Note: the PDK is modified. The flow below ran on ASAP7 with modified .lib files, in which the cells' delays, pin capacitances and power were randomly rescaled. The results are therefore not those of the original ASAP7. The other PDK files (.lef, .gds, wire RC) are unchanged.

`src/rtl/mealy_fsm_pkg.sv`:
```
// rtl/mealy_fsm_pkg.sv - shared constants, table-entry type and index packing for mealy_fsm_prog
//
// Purpose : default parameter values for the programmable Mealy FSM, the
//           {next, out} table-entry layout at default widths, and the
//           {state, in} lookup-index packing helper.
// Ports   : none (package)

package mealy_fsm_pkg;

  localparam int DEF_STATE_W     = 3;
  localparam int DEF_IN_W        = 2;
  localparam int DEF_OUT_W       = 3;
  localparam int DEF_CNT_W       = 16;
  localparam int DEF_RESET_STATE = 0;

  typedef struct packed {
    logic [DEF_STATE_W-1:0] nxt;
    logic [DEF_OUT_W-1:0]   out;
  } tbl_entry_t;

  function automatic logic [DEF_STATE_W+DEF_IN_W-1:0] pack_idx(
    input logic [DEF_STATE_W-1:0] st,
    input logic [DEF_IN_W-1:0]    sym
  );
    return {st, sym};
  endfunction

endpackage

```
`src/rtl/fsm_table_ram.sv`:
```
// rtl/fsm_table_ram.sv - transition/output table register file for mealy_fsm_prog
//
// Purpose : 2^(STATE_W+IN_W) entries of {next, out}. One synchronous write
//           port, one asynchronous read port. Reset makes every row a
//           self-loop (next = row state) with out = 0.
// Ports   : clk, rst (sync, active-low)
//           we, waddr, wnext, wout : write port, applied at the clock edge
//           raddr -> rnext, rout   : combinational read port

module fsm_table_ram
  import mealy_fsm_pkg::*;
#(
  parameter int STATE_W = DEF_STATE_W,
  parameter int IN_W    = DEF_IN_W,
  parameter int OUT_W   = DEF_OUT_W
) (
  input  logic                    clk,
  input  logic                    rst,
  input  logic                    we,
  input  logic [STATE_W+IN_W-1:0] waddr,
  input  logic [STATE_W-1:0]      wnext,
  input  logic [OUT_W-1:0]        wout,
  input  logic [STATE_W+IN_W-1:0] raddr,
  output logic [STATE_W-1:0]      rnext,
  output logic [OUT_W-1:0]        rout
);

  localparam int DEPTH = 1 << (STATE_W + IN_W);

  typedef struct packed {
    logic [STATE_W-1:0] nxt;
    logic [OUT_W-1:0]   out;
  } entry_t;

  entry_t mem_q [DEPTH];
  entry_t mem_d [DEPTH];

  always_comb begin
    for (int i = 0; i < DEPTH; i++) begin
      mem_d[i] = mem_q[i];
    end
    if (we) begin
      mem_d[waddr] = '{nxt: wnext, out: wout};
    end
  end

  // Row state is the upper STATE_W bits of the index, so each entry
  // points back at its own state after reset.
  always_ff @(posedge clk) begin
    if (!rst) begin
      for (int i = 0; i < DEPTH; i++) begin
        mem_q[i] <= '{nxt: STATE_W'(i >> IN_W), out: '0};
      end
    end else begin
      for (int i = 0; i < DEPTH; i++) begin
        mem_q[i] <= mem_d[i];
      end
    end
  end

  // Read reflects registered contents only: a same-cycle write is not seen.
  assign rnext = mem_q[raddr].nxt;
  assign rout  = mem_q[raddr].out;

endmodule

```
`src/rtl/mealy_fsm_prog.sv`:
```
// rtl/mealy_fsm_prog.sv - runtime-programmable Mealy state machine
//
// Purpose : Mealy FSM whose transition/output table is loaded over a config
//           port. Adds run-enable, a registered output copy and a saturating
//           count of real state changes.
// Ports   : clk, rst (sync, active-low), en (run enable), in (input symbol)
//           cfg_we, cfg_addr={state,in}, cfg_next, cfg_out : table write
//           cnt_clr : synchronous clear of trans_cnt
//           out (combinational), out_q (out delayed one cycle),
//           state (current), trans_cnt (saturating)

module mealy_fsm_prog
  import mealy_fsm_pkg::*;
#(
  parameter int STATE_W     = DEF_STATE_W,
  parameter int IN_W        = DEF_IN_W,
  parameter int OUT_W       = DEF_OUT_W,
  parameter int CNT_W       = DEF_CNT_W,
  parameter int RESET_STATE = DEF_RESET_STATE
) (
  input  logic                    clk,
  input  logic                    rst,
  input  logic                    en,
  input  logic [IN_W-1:0]         in,
  input  logic                    cfg_we,
  input  logic [STATE_W+IN_W-1:0] cfg_addr,
  input  logic [STATE_W-1:0]      cfg_next,
  input  logic [OUT_W-1:0]        cfg_out,
  input  logic                    cnt_clr,
  output logic [OUT_W-1:0]        out,
  output logic [OUT_W-1:0]        out_q,
  output logic [STATE_W-1:0]      state,
  output logic [CNT_W-1:0]        trans_cnt
);

  logic [STATE_W-1:0] state_q, state_d;
  logic [OUT_W-1:0]   out_dly_q, out_dly_d;
  logic [CNT_W-1:0]   trans_cnt_q, trans_cnt_d;
  logic [STATE_W-1:0] tbl_next;
  logic [OUT_W-1:0]   tbl_out;
  logic               trans;

  fsm_table_ram #(
    .STATE_W (STATE_W),
    .IN_W    (IN_W),
    .OUT_W   (OUT_W)
  ) u_table (
    .clk   (clk),
    .rst   (rst),
    .we    (cfg_we),
    .waddr (cfg_addr),
    .wnext (cfg_next),
    .wout  (cfg_out),
    .raddr ({state_q, in}),
    .rnext (tbl_next),
    .rout  (tbl_out)
  );

  // State register (with out_q and counter)
  always_ff @(posedge clk) begin
    if (!rst) begin
      state_q     <= STATE_W'(RESET_STATE);
      out_dly_q   <= '0;
      trans_cnt_q <= '0;
    end else begin
      state_q     <= state_d;
      out_dly_q   <= out_dly_d;
      trans_cnt_q <= trans_cnt_d;
    end
  end

  // Next-state logic
  always_comb begin
    state_d     = en ? tbl_next : state_q;
    trans       = en && (tbl_next != state_q);
    trans_cnt_d = trans_cnt_q;
    if (cnt_clr) begin
      trans_cnt_d = '0;
    end else if (trans && (trans_cnt_q != {CNT_W{1'b1}})) begin
      trans_cnt_d = trans_cnt_q + 1'b1;
    end
  end

  // Output logic: disabled machine drives 0, which out_q then captures.
  always_comb begin
    out       = en ? tbl_out : '0;
    out_dly_d = out;
  end

  assign out_q     = out_dly_q;
  assign state     = state_q;
  assign trans_cnt = trans_cnt_q;

endmodule

```
`config.mk`:
```
export PLATFORM = asap7
export DESIGN_NAME = mealy_fsm_prog
export DESIGN_NICKNAME = d
export VERILOG_FILES = /design/src/rtl/mealy_fsm_pkg.sv /design/src/rtl/fsm_table_ram.sv /design/src/rtl/mealy_fsm_prog.sv
export SDC_FILE = /design/constraint.sdc
export NUM_CORES = 1
export LEC_CHECK = 0
export BC_NLDM_LIB_FILES = /design/modified/asap7sc7p5t_AO_RVT_FF_nldm_211120.lib /design/modified/asap7sc7p5t_INVBUF_RVT_FF_nldm_220122.lib /design/modified/asap7sc7p5t_OA_RVT_FF_nldm_211120.lib /design/modified/asap7sc7p5t_SIMPLE_RVT_FF_nldm_211120.lib /design/modified/asap7sc7p5t_SEQ_RVT_FF_nldm_220123.lib
export BUFFER_PORTS_ARGS = -buffer_cell BUFx2_ASAP7_75t_R
export CORE_ASPECT_RATIO = 1.2
export CORE_UTILIZATION = 56
export CORNER = BC
export CTS_CLUSTER_SIZE = 12
export DETAILED_ROUTE_END_ITERATION = 8
export PLACE_DENSITY = 0.88
export SYNTH_ARGS = -nofsm -noshare
export SYNTH_HDL_FRONTEND = slang
export SYNTH_HIERARCHICAL = 1
export SYNTH_MINIMUM_KEEP_SIZE = 0
export SYNTH_SLANG_ARGS = --single-unit
```
`constraint.sdc`:
```
# times in ps, capacitances in fF
create_clock -name clk -period 370 [get_ports clk]
set_clock_uncertainty 15 [all_clocks]
set_input_delay 37 -clock clk [delete_from_list [all_inputs] [get_ports clk]]
set_output_delay 37 -clock clk [all_outputs]
set_load 0.5 [all_outputs]
```
`asap7_excerpts/config.mk`:
```
# Some lines of asap7/config.mk
# A value set with ?= is a default, which the design's own settings replace.
export DONT_USE_CELLS          = *x1p*_ASAP7* *xp*_ASAP7*
export DONT_USE_CELLS          += SDF* ICG*
export MIN_ROUTING_LAYER       ?= M2
export MIN_CLK_ROUTING_LAYER   ?= M4
export MAX_ROUTING_LAYER       ?= M7
```
`asap7_excerpts/tech.lef`:
```
# Some lines of asap7/lef/asap7_tech_1x_201209.lef
LAYER M1
  TYPE ROUTING ;
  DIRECTION VERTICAL ;
  PITCH 0.036 ;
  WIDTH 0.018 ;
END M1
LAYER M2
  TYPE ROUTING ;
  DIRECTION HORIZONTAL ;
  WIDTH 0.018 ;
  PITCH 0.045 0.036 ;
END M2
LAYER M3
  TYPE ROUTING ;
  DIRECTION VERTICAL ;
  PITCH 0.036 ;
  WIDTH 0.018 ;
END M3
LAYER M4
  TYPE ROUTING ;
  DIRECTION HORIZONTAL ;
  PITCH 0.048 ;
  WIDTH 0.024 ;
END M4
LAYER M5
  TYPE ROUTING ;
  DIRECTION VERTICAL ;
  PITCH 0.048 ;
  WIDTH 0.024 ;
END M5
LAYER M6
  TYPE ROUTING ;
  DIRECTION HORIZONTAL ;
  PITCH 0.064 ;
  WIDTH 0.032 ;
END M6
LAYER M7
  TYPE ROUTING ;
  DIRECTION VERTICAL ;
  PITCH 0.064 ;
  WIDTH 0.032 ;
  TYPE ROUTING ;
  DIRECTION VERTICAL ;
END M7
# Some lines of asap7/lef/asap7sc7p5t_28_R_1x_220121a.lef
SITE asap7sc7p5t
  CLASS CORE ;
  SIZE 0.054 BY 0.270 ;
END asap7sc7p5t
```
`asap7_excerpts/setRC.tcl`:
```
# Some lines of asap7/setRC.tcl
# kohm/um and fF/um, for estimates until the routed wires are extracted.
set_layer_rc -layer M2 -resistance 4.62311E-02 -capacitance 1.84542E-01
set_layer_rc -layer M3 -resistance 3.63251E-02 -capacitance 1.53955E-01
set_layer_rc -layer M4 -resistance 2.03083E-02 -capacitance 1.89434E-01
set_layer_rc -layer M5 -resistance 1.93005E-02 -capacitance 1.71593E-01
set_layer_rc -layer M6 -resistance 1.18619E-02 -capacitance 1.76146E-01
set_layer_rc -layer M7 -resistance 1.25311E-02 -capacitance 1.47030E-01
set_wire_rc -signal -resistance 3.23151E-02 -capacitance 1.73323E-01
set_wire_rc -clock -resistance 5.13971E-02 -capacitance 1.44549E-01
```
`asap7_excerpts/modified/cells.lib`:
```
/* modified .lib: these are not the original PDK's values */
/* An excerpt, not the whole library; the values are the modified ones that the flow read. Cells:
   for some kinds of gate, the type with the most total area after synthesis of the first run. It
   also covers part of the worst setup path after layout of the first run. Some of that path's arcs
   have their delay table, with only the index points near the path's slews and loads. Of an arc's
   conditions, only those that set its delay on the path are kept. The other tables are samples, cut
   to their first index points. All files have the units and conditions of the first. Other cells,
   attributes and tables are omitted. */
/* /design/modified/asap7sc7p5t_AO_RVT_FF_nldm_211120.lib (modified) */
library (asap7sc7p5t_AO_RVT_FF_nldm_211120) {
  delay_model : table_lookup;
  capacitive_load_unit (1,ff);
  leakage_power_unit : "1pW";
  time_unit : "1ps";
  voltage_unit : "1V";
  nom_voltage : 0.77;
  lu_table_template (delay_template_7x7_x1) {
    variable_1 : input_net_transition;
    variable_2 : total_output_net_capacitance;
  }
  cell (AO21x1_ASAP7_75t_R) {
    area : 0.08748;
    leakage_power () {
      value : 99.2383;
    }
    pin (Y) {
      direction : output;
      function : "(A1 * A2) + (B)";
    }
    pin (A1) {
      direction : input;
      capacitance : 0.545607;
    }
    pin (A2) {
      direction : input;
      capacitance : 0.558072;
    }
    pin (B) {
      direction : input;
      capacitance : 0.558327;
    }
  }
  cell (AO33x2_ASAP7_75t_R) {
    area : 0.1458;
    pin (Y) {
      direction : output;
      function : "(A1 * A2 * A3) + (B1 * B2 * B3)";
      timing () {
        related_pin : "A1";
        timing_sense : positive_unate;
        timing_type : combinational;
        when : "(A2 * A3 * B1 * B2 * !B3)";
        cell_fall (delay_template_7x7_x1) {
          index_1 ("20, 40, 80");
          index_2 ("1.44, 2.88");
          values ( \
            "25.869, 28.3235", \
            "29.6375, 32.1054", \
            "35.578, 38.1528" \
          );
        }
      }
    }
    pin (A1) {
      direction : input;
      capacitance : 0.48035;
    }
    pin (A2) {
      direction : input;
      capacitance : 0.423694;
    }
    pin (A3) {
      direction : input;
      capacitance : 0.453101;
    }
    pin (B1) {
      direction : input;
      capacitance : 0.509838;
    }
    pin (B2) {
      direction : input;
      capacitance : 0.458561;
    }
    pin (B3) {
      direction : input;
      capacitance : 0.477377;
    }
  }
}
/* /design/modified/asap7sc7p5t_INVBUF_RVT_FF_nldm_220122.lib (modified) */
library (asap7sc7p5t_INVBUF_RVT_FF_nldm_211120) {
  lu_table_template (delay_template_7x7_x1) {
    variable_1 : input_net_transition;
    variable_2 : total_output_net_capacitance;
  }
  cell (BUFx2_ASAP7_75t_R) {
    area : 0.0729;
    leakage_power () {
      value : 144.384;
    }
    pin (Y) {
      direction : output;
      function : "A";
      timing () {
        related_pin : "A";
        timing_sense : positive_unate;
        timing_type : combinational;
        cell_rise (delay_template_7x7_x1) {
          index_1 ("5, 10, 20");
          index_2 ("1.44, 2.88");
          values ( \
            "12.063, 14.2371", \
            "13.5125, 15.681", \
            "16.0812, 18.2362" \
          );
        }
      }
    }
    pin (A) {
      direction : input;
      capacitance : 0.473174;
    }
  }
  cell (INVx1_ASAP7_75t_R) {
    area : 0.04374;
    leakage_power () {
      value : 47.6197;
    }
    pin (Y) {
      direction : output;
      function : "!A";
      timing () {
        related_pin : "A";
        timing_sense : negative_unate;
        timing_type : combinational;
        cell_fall (delay_template_7x7_x1) {
          index_1 ("20, 40");
          index_2 ("0.72, 1.44");
          values ( \
            "8.18554, 11.1762", \
            "10.2861, 14.3184" \
          );
        }
      }
    }
    pin (A) {
      direction : input;
      capacitance : 0.717902;
    }
  }
}
/* /design/modified/asap7sc7p5t_OA_RVT_FF_nldm_211120.lib (modified) */
library (asap7sc7p5t_OA_RVT_FF_nldm_211120) {
  lu_table_template (delay_template_7x7_x1) {
    variable_1 : input_net_transition;
    variable_2 : total_output_net_capacitance;
  }
  power_lut_template (power_template_7x7_x1) {
    variable_1 : input_transition_time;
    variable_2 : total_output_net_capacitance;
  }
  cell (OA211x2_ASAP7_75t_R) {
    area : 0.11664;
    leakage_power () {
      value : 167.002;
    }
    pin (Y) {
      direction : output;
      function : "(A1 * B * C) + (A2 * B * C)";
      internal_power () {
        related_pin : "C";
        when : "(!A1 * A2 * B)";
        rise_power (power_template_7x7_x1) {
          index_1 ("5, 10, 20");
          index_2 ("1.44, 2.88, 5.76");
          values ( \
            "0.178985, 0.183664, 0.190865", \
            "0.177325, 0.181845, 0.189109", \
            "0.175265, 0.179084, 0.181311" \
          );
        }
      }
    }
    pin (A1) {
      direction : input;
      capacitance : 0.524931;
    }
    pin (A2) {
      direction : input;
      capacitance : 0.553306;
    }
    pin (B) {
      direction : input;
      capacitance : 0.423906;
    }
    pin (C) {
      direction : input;
      capacitance : 0.433843;
    }
  }
  cell (OA21x2_ASAP7_75t_R) {
    area : 0.10206;
    pin (Y) {
      direction : output;
      function : "(A1 * B) + (A2 * B)";
      timing () {
        related_pin : "A1";
        timing_sense : positive_unate;
        timing_type : combinational;
        cell_fall (delay_template_7x7_x1) {
          index_1 ("5, 10, 20");
          index_2 ("1.44, 2.88, 5.76");
          values ( \
            "19.0275, 21.8113, 26.4236", \
            "20.2223, 23.0004, 27.6154", \
            "22.6853, 25.4548, 30.036" \
          );
        }
      }
    }
    pin (A1) {
      direction : input;
      capacitance : 0.599806;
    }
    pin (A2) {
      direction : input;
      capacitance : 0.629035;
    }
    pin (B) {
      direction : input;
      capacitance : 0.617231;
    }
  }
}
/* /design/modified/asap7sc7p5t_SIMPLE_RVT_FF_nldm_211120.lib (modified) */
library (asap7sc7p5t_SIMPLE_RVT_FF_nldm_250407) {
  lu_table_template (delay_template_7x7) {
    variable_1 : input_net_transition;
    variable_2 : total_output_net_capacitance;
  }
  power_lut_template (power_template_7x7) {
    variable_1 : input_transition_time;
    variable_2 : total_output_net_capacitance;
  }
  cell (AND2x2_ASAP7_75t_R) {
    area : 0.08748;
    cell_leakage_power : 130.687;
    leakage_power () {
      value : 130.687;
    }
    pin (Y) {
      direction : output;
      function : "(A * B)";
    }
    pin (A) {
      direction : input;
      capacitance : 0.554216;
    }
    pin (B) {
      direction : input;
      capacitance : 0.565471;
    }
  }
  cell (AND3x2_ASAP7_75t_R) {
    area : 0.10206;
    pin (Y) {
      direction : output;
      function : "(A * B * C)";
      timing () {
        related_pin : "C";
        timing_sense : positive_unate;
        timing_type : combinational;
        cell_fall (delay_template_7x7) {
          index_1 ("10, 20");
          index_2 ("1.44, 2.88");
          values ( \
            "11.8789, 13.5914", \
            "14.4371, 16.1518" \
          );
        }
      }
    }
    pin (A) {
      direction : input;
      capacitance : 0.641043;
    }
    pin (B) {
      direction : input;
      capacitance : 0.600088;
    }
    pin (C) {
      direction : input;
      capacitance : 0.632608;
    }
  }
  cell (NAND2x1_ASAP7_75t_R) {
    area : 0.08748;
    cell_leakage_power : 116.106;
    leakage_power () {
      value : 116.106;
    }
    pin (Y) {
      direction : output;
      function : "(!A) + (!B)";
      timing () {
        related_pin : "A";
        timing_sense : negative_unate;
        timing_type : combinational;
        cell_rise (delay_template_7x7) {
          index_1 ("5, 10, 20");
          index_2 ("0.72, 1.44, 2.88");
          values ( \
            "11.6324, 14.6358, 20.474", \
            "14.091, 17.1123, 22.9902", \
            "18.4414, 22.0363, 28.146" \
          );
        }
      }
      internal_power () {
        related_pin : "B";
        rise_power (power_template_7x7) {
          index_1 ("5, 10, 20");
          index_2 ("0.72, 1.44, 2.88");
          values ( \
            "0.248632, 0.271836, 0.293066", \
            "0.226767, 0.246899, 0.270314", \
            "0.219037, 0.231081, 0.247237" \
          );
        }
      }
    }
    pin (A) {
      direction : input;
      capacitance : 1.21925;
    }
    pin (B) {
      direction : input;
      capacitance : 1.22102;
    }
  }
  cell (NOR2x1_ASAP7_75t_R) {
    area : 0.08748;
    cell_leakage_power : 85.7823;
    leakage_power () {
      value : 85.7823;
    }
    pin (Y) {
      direction : output;
      function : "(!A * !B)";
      timing () {
        related_pin : "A";
        timing_sense : negative_unate;
        timing_type : combinational;
        cell_rise (delay_template_7x7) {
          index_1 ("5, 10");
          index_2 ("0.72, 1.44, 2.88");
          values ( \
            "6.17799, 7.89804, 11.2622", \
            "7.28769, 9.06264, 12.4437" \
          );
        }
      }
    }
    pin (A) {
      direction : input;
      capacitance : 1.02407;
    }
    pin (B) {
      direction : input;
      capacitance : 1.03794;
    }
  }
  cell (OR2x2_ASAP7_75t_R) {
    area : 0.08748;
    cell_leakage_power : 196.51;
    leakage_power () {
      value : 196.51;
    }
    pin (Y) {
      direction : output;
      function : "(A) + (B)";
    }
    pin (A) {
      direction : input;
      capacitance : 0.516707;
    }
    pin (B) {
      direction : input;
      capacitance : 0.514838;
    }
  }
  cell (OR4x1_ASAP7_75t_R) {
    area : 0.10206;
    pin (Y) {
      direction : output;
      function : "(A) + (B) + (C) + (D)";
      timing () {
        related_pin : "D";
        timing_sense : positive_unate;
        timing_type : combinational;
        cell_fall (delay_template_7x7) {
          index_1 ("5, 10");
          index_2 ("0.72, 1.44, 2.88");
          values ( \
            "33.6302, 37.4287, 43.642", \
            "34.6796, 38.4754, 44.682" \
          );
        }
      }
    }
    pin (A) {
      direction : input;
      capacitance : 0.591237;
    }
    pin (B) {
      direction : input;
      capacitance : 0.552281;
    }
    pin (C) {
      direction : input;
      capacitance : 0.551101;
    }
    pin (D) {
      direction : input;
      capacitance : 0.567399;
    }
  }
  cell (XOR2x2_ASAP7_75t_R) {
    area : 0.16038;
    cell_leakage_power : 287.05;
    leakage_power () {
      value : 287.05;
    }
    pin (Y) {
      direction : output;
      function : "(A * !B) + (!A * B)";
      timing () {
        related_pin : "A";
        timing_sense : positive_unate;
        timing_type : combinational;
        when : "!B";
        cell_fall (delay_template_7x7) {
          index_1 ("20, 40, 80");
          index_2 ("1.44, 2.88");
          values ( \
            "34.9713, 38.7884", \
            "43.0027, 46.9375", \
            "54.3631, 58.4661" \
          );
        }
      }
    }
    pin (A) {
      direction : input;
      capacitance : 0.796661;
    }
    pin (B) {
      direction : input;
      capacitance : 0.865392;
    }
  }
}
/* /design/modified/asap7sc7p5t_SEQ_RVT_FF_nldm_220123.lib (modified) */
library (asap7sc7p5t_SEQ_RVT_FF_nldm_220123) {
  lu_table_template (delay_template_7x7) {
    variable_1 : input_net_transition;
    variable_2 : total_output_net_capacitance;
  }
  power_lut_template (passive_power_template_7x1) {
    variable_1 : input_transition_time;
  }
  cell (DFFHQNx1_ASAP7_75t_R) {
    area : 0.2916;
    leakage_power () {
      value : 349.619;
    }
    pin (QN) {
      direction : output;
      function : "IQN";
      timing () {
        related_pin : "CLK";
        timing_sense : non_unate;
        timing_type : rising_edge;
        cell_fall (delay_template_7x7) {
          index_1 ("10, 20");
          index_2 ("0.72, 1.44, 2.88");
          values ( \
            "31.3838, 34.7049, 40.0784", \
            "33.9087, 37.2308, 42.5986" \
          );
        }
      }
    }
    pin (CLK) {
      direction : input;
      capacitance : 0.50635;
      internal_power () {
        when : "(!D * !QN)";
        fall_power (passive_power_template_7x1) {
          index_1 ("5, 10, 20");
          values ( \
            "0.496358, 0.492351, 0.488785" \
          );
        }
      }
    }
    pin (D) {
      direction : input;
      capacitance : 0.602709;
    }
    ff (IQN,IQNN) {
      clocked_on : "CLK";
      next_state : "!D";
    }
  }
}
```
The following results are with the modified .lib, not the original.
### Word level (Yosys, flattened, before mapping)

Memory sizes are Yosys's and may differ from the RTL's.
Cells that the tools add are included.

| cells by class | value |
|---|---|
| add/sub/neg operators | 1 |
| $lt $le $gt $ge | 2 |
| equal/unequal tests | 2 |
| mux-type cells | 39 |
| bitwise operators | 34 |
| reduce and logical (&&, ||, !) cells | 4 |

Operators by type and width:

| operator | number |
|---|---|
| 6-bit 2-to-1 mux | 33 |
| 192-bit bitwise mux | 1 |
| 192-bit 2-to-1 mux | 1 |
| 1-bit bitwise OR | 32 |
| 6-bit demux with 5-bit select | 1 |
| 16-bit by 1-bit adder with 16-bit output (second input constant) | 1 |
| 16-bit != test (second input constant) | 1 |
| 6-bit greater-or-equal comparator (second input constant) | 1 |
| 6-bit by 1-bit less-than comparator with 1-bit output (second input constant) | 1 |
| 5-bit NOT with 6-bit output | 1 |
| 1-bit logical AND | 3 |
| 3-bit 2-to-1 mux | 1 |
| 3-bit != test | 1 |
| 1-bit 2-to-1 mux | 2 |
| 2-bit OR reduction | 1 |
| 1-bit NOT | 1 |

| storage, ports and cells | value |
|---|---|
| register bits after elaboration | 22 |
| RAM bits | 192 |
| bits of input ports | 18 |
| output and inout port bits | 25 |
| word-level logic and storage cells | 86 |
| memories | 1 |

Memory list:

| memory | depth | bits a word | read ports | clocked after memory_dff | wr ports | line | text |
|---|---|---|---|---|---|---|---|
| u_table.mem_q | 32 | 6 | 33 | 0 | 32 | fsm_table_ram.sv:35 | `entry_t mem_q [DEPTH];` |

### Logic depth before layout (Yosys ltp)

Gate-level depths: netlist of the first run.

| depth | value |
|---|---|
| depth in word-level cells | 8 |
| depth in mapped cells | 15 |
| gate-level depth less buffers | 11 |

### Hierarchy

The synthesis of the first run kept the hierarchy.

By module, submodules not included:

| module | times used | cells an instance | area each (um^2) | seq. area each (um^2) |
|---|---|---|---|---|
| fsm_table_ram | 1 | 1,109 | 140.464 | 55.987 |
| mealy_fsm_prog | 1 | 124 | 15.630 | 6.415 |

### Worst setup path after synthesis of the first run

OpenSTA, ideal clock, no wires.

| timing path | value |
|---|---|
| path kind | reg2reg |
| start | register state_q[0], in the netlist state[0] |
| end | register trans_cnt_q[15], in the netlist trans_cnt[15] |
| arrival time | 334.1 ps |
| slack | 6.6 ps |
| stages on the path, launching flop included | 13 |
| path buffers | 1 |
| cell sequence | DFFHQNx1 INVx1 INVx1 AND2x2 BUFx2 AO33x2 OA21x2 OR4x1 XOR2x2 AO31x2 OR4x2 OR3x1 AOI21x1 |

| on the way | value |
|---|---|
| longest elaborated chain between the ends | 4 |

RTL lines:

| what | line | text |
|---|---|---|
| start, declared | mealy_fsm_prog.sv:36 | `logic [STATE_W-1:0] state_q, state_d;` |
| start signal, assigned | mealy_fsm_prog.sv:62 | `state_q <= STATE_W'(RESET_STATE);` |
| start signal, assigned | mealy_fsm_prog.sv:66 | `state_q <= state_d;` |
| memory 32 x 6 bit | n/a |  |
| via tbl_next[0] | mealy_fsm_prog.sv:39 | `logic [STATE_W-1:0] tbl_next;` |
| 3-bit != test | mealy_fsm_prog.sv:75 | `trans = en && (tbl_next != state_q);` |
| 1-bit logical AND | mealy_fsm_prog.sv:75 |  |
| 1-bit logical AND | mealy_fsm_prog.sv:79 | `end else if (trans && (trans_cnt_q != {CNT_W{1'b1}})) begin` |
| end signal, assigned | mealy_fsm_prog.sv:68 | `trans_cnt_q <= trans_cnt_d;` |
| end, declared | mealy_fsm_prog.sv:38 | `logic [CNT_W-1:0] trans_cnt_q, trans_cnt_d;` |

The timed path passes the listed nets, and every way through them passes these cells.
A chain may end at the register's enable or synchronous reset.

### Final worst setup path of the first run

| timing path | value |
|---|---|
| start | register state_q[0], in the netlist state[0] |
| end | register trans_cnt_q[14], in the netlist trans_cnt[14] |

Same word-level chain as after synthesis.

### Use of the excerpt's cells after synthesis of the first run

Instances and area:

| cell type | number | total area (um^2) |
|---|---|---|
| DFFHQNx1 | 214 | 62.402 |
| NAND2x1 | 315 | 27.556 |
| OA211x2 | 191 | 22.278 |
| AO21x1 | 106 | 9.273 |
| BUFx2 | 90 | 6.561 |
| OR2x2 | 48 | 4.199 |
| INVx1 | 81 | 3.543 |
| AO33x2 | 23 | 3.353 |
| OR4x1 | 22 | 2.245 |
| OA21x2 | 17 | 1.735 |
| AND2x2 | 18 | 1.575 |
| NOR2x1 | 11 | 0.962 |
| XOR2x2 | 3 | 0.481 |
| AND3x2 | 1 | 0.102 |
| types not in the excerpt (20) | 93 | 9.827 |
| total | 1,233 | 156.093 |

### Slew, load and delay along the final worst setup path of the first run

With extracted wires. A load is pins plus wire; the timer also models wire resistance, so a delay can differ from the table's value at that load.

| launch | value |
|---|---|
| path kind | reg2reg |
| clock arrival at the launching flip-flop | 64.4 ps |

Arc by arc:

| cell type | pins | transitions | wire delay to the input (ps) | slew at the input (ps) | output load (fF) | cell delay (ps) | arrival at the output (ps) |
|---|---|---|---|---|---|---|---|
| DFFHQNx1 | CLK->QN | rise->fall | 0.0 | 10.3 | 1.91 | 36.5 | 100.9 |
| INVx1 | A->Y | fall->rise | 0.2 | 18.8 | 3.11 | 17.8 | 118.8 |
| INVx1 | A->Y | rise->fall | 0.3 | 24.9 | 1.32 | 11.3 | 130.4 |
| AND2x2 | B->Y | fall->fall | 0.1 | 13.8 | 16.83 | 26.1 | 156.6 |
| AO33x2 | A1->Y | fall->fall | 6.3 | 43.6 | 0.98 | 29.4 | 192.2 |
| OA21x2 | A1->Y | fall->fall | 0.1 | 8.2 | 1.18 | 19.3 | 211.6 |
| OR4x1 | D->Y | fall->fall | 0.2 | 8.3 | 1.83 | 39.7 | 251.5 |
| XOR2x2 | A->Y | fall->fall | 0.2 | 21.2 | 1.04 | 34.4 | 286.0 |
| AO31x2 | A3->Y | fall->fall | 0.0 | 11.1 | 5.84 | 17.8 | 303.9 |
| OR4x2 | D->Y | fall->fall | 1.8 | 17.2 | 4.70 | 52.6 | 358.2 |
| OR3x1 | C->Y | fall->fall | 0.6 | 28.8 | 1.72 | 35.4 | 394.3 |
| AND3x2 | C->Y | fall->fall | 0.2 | 18.5 | 0.75 | 13.2 | 407.6 |

| end of the path | value |
|---|---|
| arrival time | 407.7 ps |
| required time | 415.4 ps |
| slack | 7.7 ps |

The following results are with the modified .lib, not the original.
==> results.cfg, run 1 <==
[floorplan]
dieArea_sq_um = 350
floorplan.die.height_um = 20.3
core_area_sq_um = 274
floorplan.die.width_um = 17.2
placement_rows = 67
boundaryPins = 43
initial_core_utilization_pct = 56.9

[global_routing]
grt_start_max_net_pins = 57
grt_usage_pct = 11.0
grt_remaining_overflow = 0
grt_pass1_vias = 10100
grt_pass1_wl_um = 5130

[timing]
drv_slew = 0
setup_violations = 0
max-slew-margin-rel_pct = 54.2
totalNegativeSetupSlack_ps = 0
layout_setup_ws_ps = 7.74
tightest_slew_ps = 146
final-hold-violation-count = 0
hold-worst-slack_ps = 3.84
achievable-frequency_mhz = 2760
rsz0062_at_grt = false
final_worst_path_period_share_pct = 97.9
timing.final.crit_period_ps = 362

[power]
design_power_total_mw = 1.54
peak_ir_drop_on_the_vdd_network_uv = 4020
power.density_cell_area_nw_per_um2 = 9220
p_leak_nw = 202

[clocking]
numClockSinks = 214
cts.path.max_buffers = 3
cts_root_buffer = BUFx4
cts_buffers = 28
cts_htree_levels = 1
path_clk_slew_ps = 11
clock_latency_ps = 66
cts_tree = built

[route]
count_of_vias_placed_by_the_detailed_router = 11300
detail_route.first_pass.iterations = 4
route.antenna.remaining_nets = 0
wire_per_inst_um = 2.35
drcViolationCount = 0
post_drt_via_cell_ratio = 8.09
postRouteWirelength_um = 3290
drtIter0Drc = 317

[worst_setup_path]
arrival_ps = 408
r2r.worst_path.cells = 11
timing.critical_path.fanout_max = 21
rrSetupSlack_ps = 8
crit_top_cell = INVx1
critPathMaxStageDelay_ps = 53
crit_slowest_cell = OR4x2
critical_path.reg2reg.endpoint = trans_cnt[14]$_SDFFE_PP0P_
regToRegStartpoint = state[0]$_SDFFE_PN0P_
worstSetupStartpointType = flip-flop
timing.critical_path.cells = INVx1, INVx1, AND2x2, AO33x2, OA21x2, OR4x1, XOR2x2, AO31x2, OR4x2, OR3x1, AND3x2
cp.required_ps = 415
end_kind = flip-flop
path_class = reg -> reg

[placement]
detailedPlace.worstSlack_ps = 5.78
dp.final_hpwl_um = 2180
port_buffers = 42
placer_congestion_estimate = 0.569
placed_cells_incl_taps = 1344
placedInstanceArea_sq_um = 159

[min_path]
hp-start = en
holdPathEnd = out_q[2]$_SDFF_PN0_
min_path_cells = 5
timing.hold.worst.class = in -> reg

[yosys]
ys_top_cells_by_area = DFFHQNx1, NAND2x1, OA211x2
synth_cells = 1233
post_synth_instance_area_sq_um = 156
yosys_cell_types = 34
synth_top_area_cell = DFFHQNx1
syn-num-nets = 1251
synth_top_area_share_pct = 40.0
synth_sequential_area_ratio_pct = 40.0
synthesis.area_per_instance_sq_um = 0.127
synth.ff_latch_count = 214
ys_warn_count = 33

[run_status]
outcome = completed

[run]
timing.max_cap.violations = 0

[cells_and_area]
antenna_diode_instance_count = 0
stdcell_count = 1402
design_area_sq_um = 167
post_route_cells_drive_above_1_share_pct = 36.6
nNetsFinal = 1264
utilization_pct = 60.9
syn_to_final_growth_pct = 7.11
most-common-layout-cells = NAND2x1, DFFHQNx1, OA211x2, AO21x1, INVx1
most_common_library_cell_in_the_layout_ignoring_fill_and_taps = NAND2x1
n_fill_cell = 1307
critical path, delay by kind of cell (launching register included):
kind	cells	cell delay, ps
simple gates	5	167
compound gates	3	66
flops	1	36
xor+xnor	1	34
buf+inv	2	29
Yosys cell counts:
master	n
NAND2x1	315
DFFHQNx1	214
OA211x2	191
AO21x1	106
BUFx2	90
INVx1	81
OR2x2	48
AO33x2	23
OR4x1	22
OR3x1	20
AND2x2	18
OA21x2	17
AND3x1	16
BUFx3	16
NOR2x1	11
OAI21x1	7
BUFx6f	5
OR4x2	5
AND4x1	3
AOI22x1	3
NAND2x2	3
OR5x1	3
XOR2x2	3
AOI21x1	2
OR2x4	2
AND3x2	1
AO31x2	1
INVx2	1
INVx4	1
NOR3x1	1
OR2x6	1
OR3x2	1
XNOR2x1	1
XNOR2x2	1
cell families after synthesis:
group,count (synthesis),share of synthesized area [%]
simple gates,470,27.0
compound gates,350,24.6
flops,214,40.0
buf+inv,194,7.93
xor+xnor,5,0.523
registers in the layout (all words and copies together) (netlist names):
name / count
state: 3
trans_cnt: 16
u_table/mem_q: 192
out_q: 3
where the power goes:
part,internal [mW],leakage (nW),switching [mW]
Combinational,0.0808,115,0.124
Sequential,0.607,77.3,0.0104
Clock,0.402,10.4,0.318
timing repair:
item	CTS	global route
setup buffers	0	0
gates resized for setup	0	0
hold buffers	6	0
endpoints found under the hold margin	11	0
final cells by class:
| cell class | instances | area [sq um] | share of cell area [%] |
|---|---|---|---|
| Multi-Input combinational cell | 825 | 81.3 | 48.6 |
| Tap cell | 134 | 3.91 | 2.34 |
| Clock buffer | 47 | 7.09 | 4.24 |
| Inverter | 83 | 3.70 | 2.22 |
| Timing Repair Buffer | 94 | 8.41 | 5.03 |
| Clock inverter | 5 | 0.365 | 0.218 |
| Sequential cell | 214 | 62.4 | 37.3 |
worst max-delay path by stage:
stage                                from                    endpoint  cells after the start
floorplan           state[0]$_SDFFE_PN0P_  trans_cnt[15]$_SDFFE_PP0P_                     12
global placement                    in[0]  trans_cnt[15]$_SDFFE_PP0P_                     12
detailed placement                  in[0]  trans_cnt[15]$_SDFFE_PP0P_                     12
CTS                 state[0]$_SDFFE_PN0P_  trans_cnt[14]$_SDFFE_PP0P_                     11
global route        state[0]$_SDFFE_PN0P_  trans_cnt[14]$_SDFFE_PP0P_                     11
finish              state[0]$_SDFFE_PN0P_  trans_cnt[14]$_SDFFE_PP0P_                     11
metal layers:
layer  GRT usage (%)  wire [um]
M2              25.1       1130
M3              23.8       1690
M4              2.55        415
M5              1.64         57
M6                 0          1
M7                 0          0
Power figures use the tool's default switching activity.
==> run 2: changes to the inputs <==
--- a/config.mk
+++ b/config.mk
@@ -7,12 +7,14 @@
 export LEC_CHECK = 0
 export BC_NLDM_LIB_FILES = /design/modified/asap7sc7p5t_AO_RVT_FF_nldm_211120.lib /design/modified/asap7sc7p5t_INVBUF_RVT_FF_nldm_220122.lib /design/modified/asap7sc7p5t_OA_RVT_FF_nldm_211120.lib /design/modified/asap7sc7p5t_SIMPLE_RVT_FF_nldm_211120.lib /design/modified/asap7sc7p5t_SEQ_RVT_FF_nldm_220123.lib
 export BUFFER_PORTS_ARGS = -buffer_cell BUFx2_ASAP7_75t_R
+export CELL_PAD_IN_SITES_DETAIL_PLACEMENT = 1
+export CELL_PAD_IN_SITES_GLOBAL_PLACEMENT = 2
 export CORE_ASPECT_RATIO = 1.2
-export CORE_UTILIZATION = 56
+export CORE_UTILIZATION = 37
 export CORNER = BC
 export CTS_CLUSTER_SIZE = 12
 export DETAILED_ROUTE_END_ITERATION = 8
-export PLACE_DENSITY = 0.88
+export PLACE_DENSITY = 0.87
 export SYNTH_ARGS = -nofsm -noshare
 export SYNTH_HDL_FRONTEND = slang
 export SYNTH_HIERARCHICAL = 1
The following results are with the modified .lib, not the original.
==> results.cfg, run 2 (same netlist as run 1, synthesis figures left out) <==
[timing]
final_worst_path_period_share_pct = 97.5
setup_violations = 0
tightest_slew_ps = 127
final-hold-violation-count = 0
layout_setup_ws_ps = 9.26
max-slew-margin-rel_pct = 60.4
timing.final.crit_period_ps = 361
achievable-frequency_mhz = 2770
drv_slew = 0
totalNegativeSetupSlack_ps = 0
rsz0062_at_grt = false

[cells_and_area]
n_fill_cell = 2452
nNetsFinal = 1263
post_route_cells_drive_above_1_share_pct = 35.5
largest_register_ff_count = 192
syn_to_final_growth_pct = 7.38
max_flop_register = u_table/mem_q
most_common_library_cell_in_the_layout_ignoring_fill_and_taps = NAND2x1
most-common-layout-cells = NAND2x1, DFFHQNx1, OA211x2, AO21x1, INVx1
antenna_diode_instance_count = 0

[clocking]
clock_latency_ps = 60
cts_tree = built
cts_buffers = 21
post-cts-setup-buffers = 0
cts.path.max_buffers = 3
path_clk_slew_ps = 8
cts_root_buffer = BUFx8
numClockSinks = 214
cts_htree_levels = 1

[floorplan]
dieArea_sq_um = 508
boundaryPins = 43
floorplan.die.height_um = 24.5
floorplan.die.width_um = 20.7
placement_rows = 83
core_area_sq_um = 419
initial_core_utilization_pct = 37.3

[route]
postRouteWirelength_um = 3780
wl_m2_um = 1520
drtIter0Drc = 307
routed-wl-m3_um = 1910
wire_per_inst_um = 2.68
m4_wire_len_um = 280
route.antenna.remaining_nets = 0
post_drt_via_cell_ratio = 7.92
detail_route.first_pass.iterations = 4
count_of_vias_placed_by_the_detailed_router = 11200
drcViolationCount = 0

[global_routing]
grt_pass1_vias = 10300
grt_remaining_overflow = 0
grt_usage_pct = 8.84
grt_start_max_net_pins = 49
grt_pass1_wl_um = 5710

[min_path]
hp-start = cnt_clr
min_path_cells = 5
timing.hold.worst.class = in -> reg
holdPathEnd = trans_cnt[11]$_SDFFE_PP0P_

[worst_setup_path]
worstSetupStartpointType = flip-flop
cp.required_ps = 406
path_class = reg -> reg
regToRegStartpoint = state[0]$_SDFFE_PN0P_
rrSetupSlack_ps = 9
timing.critical_path.fanout_max = 14
critical_path.reg2reg.endpoint = trans_cnt[14]$_SDFFE_PP0P_
end_kind = flip-flop
r2r.worst_path.cells = 12
arrival_ps = 397

[power]
peak_ir_drop_on_the_vdd_network_uv = 4220
p_leak_nw = 203
design_power_total_mw = 1.55
power.density_cell_area_nw_per_um2 = 9260

[placement]
detailedPlace.worstSlack_ps = 3.02
dp.final_hpwl_um = 2560
port_buffers = 42
placer_congestion_estimate = 0.599

[run]
timing.max_cap.violations = 0

[run_status]
outcome = completed
-- run 2: changes by cell type in the layout (fill, tap and decap cells not counted), sizes merged --
cell  previous run  this run
BUF            141       122
INV             88        83
-- run 2: worst max path at each step --
stage | from | to | slack [ps] | depth (start not counted)
after global routing | state[0]$_SDFFE_PN0P_ | trans_cnt[14]$_SDFFE_PP0P_ | 2 | 12
after global placement | in[0] | trans_cnt[0]$_SDFFE_PP0P_ | 7 | 14
final | state[0]$_SDFFE_PN0P_ | trans_cnt[14]$_SDFFE_PP0P_ | 9 | 12
after floorplan | state[0]$_SDFFE_PN0P_ | trans_cnt[15]$_SDFFE_PP0P_ | 7 | 12
after CTS | state[0]$_SDFFE_PN0P_ | trans_cnt[14]$_SDFFE_PP0P_ | 10 | 12
after detailed placement | in[0] | trans_cnt[0]$_SDFFE_PP0P_ | 3 | 14
-- run 2: repair_timing --
item                                   4_1_cts  5_1_grt
hold buffers                                 5        0
setup endpoints to repair                    0        3
endpoints found under the hold margin       10        0
resized for setup                            0        1
-- run 2: cell type report --
| class | count | area [sq um] | area share (%) |
|---|---|---|---|
| clock buffers | 22 | 6.44 | 3.84 |
| inverters | 83 | 3.70 | 2.21 |
| multi-input cells | 825 | 81.3 | 48.5 |
| flip-flops and latches | 214 | 62.4 | 37.2 |
| well taps | 166 | 4.84 | 2.89 |
| repair buffers | 100 | 8.89 | 5.31 |
-- run 2: power breakdown --
part	switching, mW	internal [mW]	total [mW]
registers	0.0103	0.610	0.620
clock network	0.319	0.403	0.722
logic	0.127	0.0829	0.210
total	0.456	1.10	1.55
-- run 2: stage by stage --
stage          utilization (%)  instance area [sq um]  std cells  hold slack [ps]
2_1_floorplan                -                    156       1233             17.7
3_3_place_gp              38.4                    161       1383             19.7
3_5_place_dp              38.4                    161       1383             19.7
4_1_cts                   40.0                    168       1410             6.14
5_1_grt                   40.0                    168       1410             7.78
6_report                  40.0                    168       1410             9.76
-- run 2: routing by layer --
layer | global-route usage [%] | share of wire, %
M6 | 0 | 0
M3 | 19.1 | 51
M7 | 0 | 0
M4 | 1.54 | 7.4
M2 | 20.4 | 40
M5 | 1.48 | 1.7
-- run 2: critical path, cell delays in order, from the launching register on --
cell and delay, ps:
DFFHQNx1 36, INVx1 16, BUFx3 18, AND2x2 21
BUFx3 21, AO21x1 15, OA21x2 19, OR4x1 36
XOR2x2 34, AO31x2 17, OR4x2 49, OR3x1 36
AND3x2 14
==> run 3: changes to the inputs <==
--- a/config.mk
+++ b/config.mk
@@ -5,6 +5,7 @@
 export SDC_FILE = /design/constraint.sdc
 export NUM_CORES = 1
 export LEC_CHECK = 0
+export ABC_AREA = 1
 export BC_NLDM_LIB_FILES = /design/modified/asap7sc7p5t_AO_RVT_FF_nldm_211120.lib /design/modified/asap7sc7p5t_INVBUF_RVT_FF_nldm_220122.lib /design/modified/asap7sc7p5t_OA_RVT_FF_nldm_211120.lib /design/modified/asap7sc7p5t_SIMPLE_RVT_FF_nldm_211120.lib /design/modified/asap7sc7p5t_SEQ_RVT_FF_nldm_220123.lib
 export BUFFER_PORTS_ARGS = -buffer_cell BUFx2_ASAP7_75t_R
 export CELL_PAD_IN_SITES_DETAIL_PLACEMENT = 1
@@ -14,7 +15,7 @@
 export CORNER = BC
 export CTS_CLUSTER_SIZE = 12
 export DETAILED_ROUTE_END_ITERATION = 8
-export PLACE_DENSITY = 0.87
+export PLACE_DENSITY = 0.88
 export SYNTH_ARGS = -nofsm -noshare
 export SYNTH_HDL_FRONTEND = slang
 export SYNTH_HIERARCHICAL = 1
The following results are with the modified .lib, not the original.
==> results.cfg, run 3 <==
[run_status]
outcome = completed

[yosys]
synthesis.area_per_instance_sq_um = 0.123
syn-num-nets = 1453
synth_top_area_share_pct = 35.4
synth_top_area_cell = DFFHQNx1
synth.ff_latch_count = 214
post_synth_instance_area_sq_um = 176
ys_warn_count = 33
yosys_cell_types = 28
netlist_top_cells_count = AOI21x1, INVx1, DFFHQNx1
synth_cells = 1435
ys_top_cells_by_area = DFFHQNx1, AOI21x1, OA21x2
ys.flop_type = DFFHQNx1
synth_sequential_area_ratio_pct = 35.4
post-synth-top-count-cell = AOI21x1
async_reset_ff_share_pct = 0

[clocking]
cts.path.max_buffers = 3
cts_root_buffer = BUFx8
cts_htree_levels = 1
ctsResizeCount = 0
cts_buffers = 21
cts_tree = built
numClockSinks = 214
path_clk_slew_ps = 9
clock_latency_ps = 60

[route]
drcViolationCount = 0
route.antenna.remaining_nets = 0
m4_wire_len_um = 260
routed-wl-m3_um = 2040
count_of_vias_placed_by_the_detailed_router = 11800
wl_m2_um = 1590
drtIter0Drc = 134
post_drt_via_cell_ratio = 7.29
detail_route.first_pass.iterations = 4
wire_per_inst_um = 2.44
postRouteWirelength_um = 3930

[global_routing]
grt_pass1_vias = 11300
grt_remaining_overflow = 0
grt_pass1_wl_um = 6140
grt_usage_pct = 8.41
grt_start_max_net_pins = 62

[worst_setup_path]
crit_top_cell = NOR2x1
rrSetupSlack_ps = 55
crit_slowest_cell = DFFHQNx1
cp.buffers_inverters = 4
critical_path.reg2reg.endpoint = trans_cnt[14]$_SDFFE_PP0P_
cp-endpoint = trans_cnt[14]$_SDFFE_PP0P_
arrival_ps = 350
crit_family = buffers and inverters
worstSetupStartpointType = flip-flop
end_kind = flip-flop
regToRegStartpoint = state[0]$_SDFFE_PN0P_
timing.critical_path.cells = INVx1, INVx2, BUFx6f, OAI21x1, AOI21x1, AOI22x1, AND2x2, NOR2x1, AO31x2, NOR2x2, INVx1, NOR2x1, NOR2x1
timing.critical_path.fanout_max = 26
critPathLaunch = state[0]$_SDFFE_PN0P_
cp.required_ps = 404
r2r.worst_path.cells = 13
critPathMaxStageDelay_ps = 40
path_depth = 13
path_class = reg -> reg

[cells_and_area]
largest_register_ff_count = 192
max_flop_register = u_table/mem_q
n_fill_cell = 2830
syn_to_final_growth_pct = 4.69
post_route_cells_drive_above_1_share_pct = 24.9
stdcell_count = 1612
antenna_diode_instance_count = 0
most_common_library_cell_in_the_layout_ignoring_fill_and_taps = AOI21x1
most-common-layout-cells = AOI21x1, INVx1, DFFHQNx1, OA21x2, NOR2x1
nNetsFinal = 1455

[floorplan]
placement_rows = 88
boundaryPins = 43
floorplan.die.height_um = 25.9
dieArea_sq_um = 568
floorplan.die.width_um = 21.9
core_area_sq_um = 472
initial_core_utilization_pct = 37.3

[timing]
rsz0062_at_grt = false
achievable-frequency_mhz = 3170
timing.final.crit_period_ps = 315
tightest_slew_ps = 206
drv_slew = 0
final_worst_path_period_share_pct = 85.3
final-hold-violation-count = 0
totalNegativeSetupSlack_ps = 0
layout_setup_ws_ps = 54.5
max-slew-margin-rel_pct = 35.5
setup_violations = 0
hold-worst-slack_ps = 4.98

[power]
power.density_cell_area_nw_per_um2 = 8870
peak_ir_drop_on_the_vdd_network_uv = 3430
power_switching_share_pct = 31.9
pwr-share-clk_pct = 44.1
proportion_of_power_drawn_by_combinational_gates_pct = 17.9
power.sequential.fraction_pct = 38.0
internal_cell_power_mw = 1.12
p_leak_nw = 184
power.switching_mw = 0.522

[placement]
port_buffers = 42
dp.final_hpwl_um = 2740
detailedPlace.worstSlack_ps = 28.6
placer_congestion_estimate = 0.563
placed_cells_incl_taps = 1580

[min_path]
timing.hold.worst.class = in -> reg

[run]
timing.max_cap.violations = 0
==> run 3: cell count changes after synthesis, sizes merged, moves of 57 or more <==
cell / change
OA211: -191
NAND2: -317
INV: +199
AOI21: +312
NOR2: +76
AND2: +57
OA21: +137
==> run 3: worst min path at each step <==
stage | start | endpoint | slack [ps] | cells past startpoint
floorplan | u_table/mem_q[13][0]$_SDFFE_PN0P_ | u_table/mem_q[13][0]$_SDFFE_PN0P_ | 15 | 1
global placement | u_table/mem_q[13][0]$_SDFFE_PN0P_ | u_table/mem_q[13][0]$_SDFFE_PN0P_ | 16 | 1
detailed placement | u_table/mem_q[13][0]$_SDFFE_PN0P_ | u_table/mem_q[13][0]$_SDFFE_PN0P_ | 16 | 1
CTS | en | out_q[0]$_SDFF_PN0_ | 0.8 | 4
global route | en | out_q[0]$_SDFF_PN0_ | 2 | 4
finish | en | out_q[0]$_SDFF_PN0_ | 5 | 4
==> run 3: power by group through the flow <==
stage | Sequential (mW) | Combinational [mW] | Clock [mW]
after floorplan | 0.636 | 0.254 | 0
after detailed placement | 0.637 | 0.289 | 0
after global placement | 0.637 | 0.286 | 0
after CTS | 0.623 | 0.292 | 0.731
final | 0.623 | 0.293 | 0.723
after global routing | 0.622 | 0.308 | 0.756
==> run 3: through the flow <==
stage                     util [%]  cell area, sq um  power (mW)
final                         39.1               185        1.64
after global routing          39.1               185        1.69
after CTS                     39.1               185        1.65
after detailed placement      37.6               177       0.926
after global placement        37.6               177       0.924
after floorplan                  -               176       0.890
==> run 3: worst reg2reg max path, delay by kind of cell, from the launching register on <==
family,cells,stage delay [ps]
AOI/OAI and AO/OA,4,63
and+or+nand+nor,5,81
buffers and inverters,4,107
DFF,1,40
==> run 3: cell families (layout without fill, tap and decap cells) <==
logic type                Yosys count  after routing  share of synthesized area [%]
DFF                               214            214                           35.4
xor gates and xnor gates            1              1                         0.0909
buffers and inverters             388            389                           13.2
AOI/OAI and AO/OA                 644            644                           41.6
and+or+nand+nor                   188            188                           9.76
==> run 3: per-layer routing <==
layer,vias up,share of wire [%],track usage (%)
M1,4642,-,-
M2,6681,40,19.5
M3,390,52,18.4
M4,39,6.6,1.44
M5,0,1.1,1.11
M6,0,0,0
M7,-,0,0
==> run 3: layout make-up <==
class / count / area [sq um] / area share, %
Multi-Input combinational cell: 833 / 90.7 / 49.2
Sequential cell: 214 / 62.4 / 33.8
Clock buffer: 22 / 6.44 / 3.49
Inverter: 282 / 12.6 / 6.80
Tap cell: 176 / 5.13 / 2.78
Timing Repair Buffer: 85 / 7.33 / 3.97
==> run 3: repair_timing <==
item	4_1_cts	5_1_grt
hold endpoints to repair	12	0
hold buffers	10	0
setup buffers	0	0
setup endpoints to repair	0	0
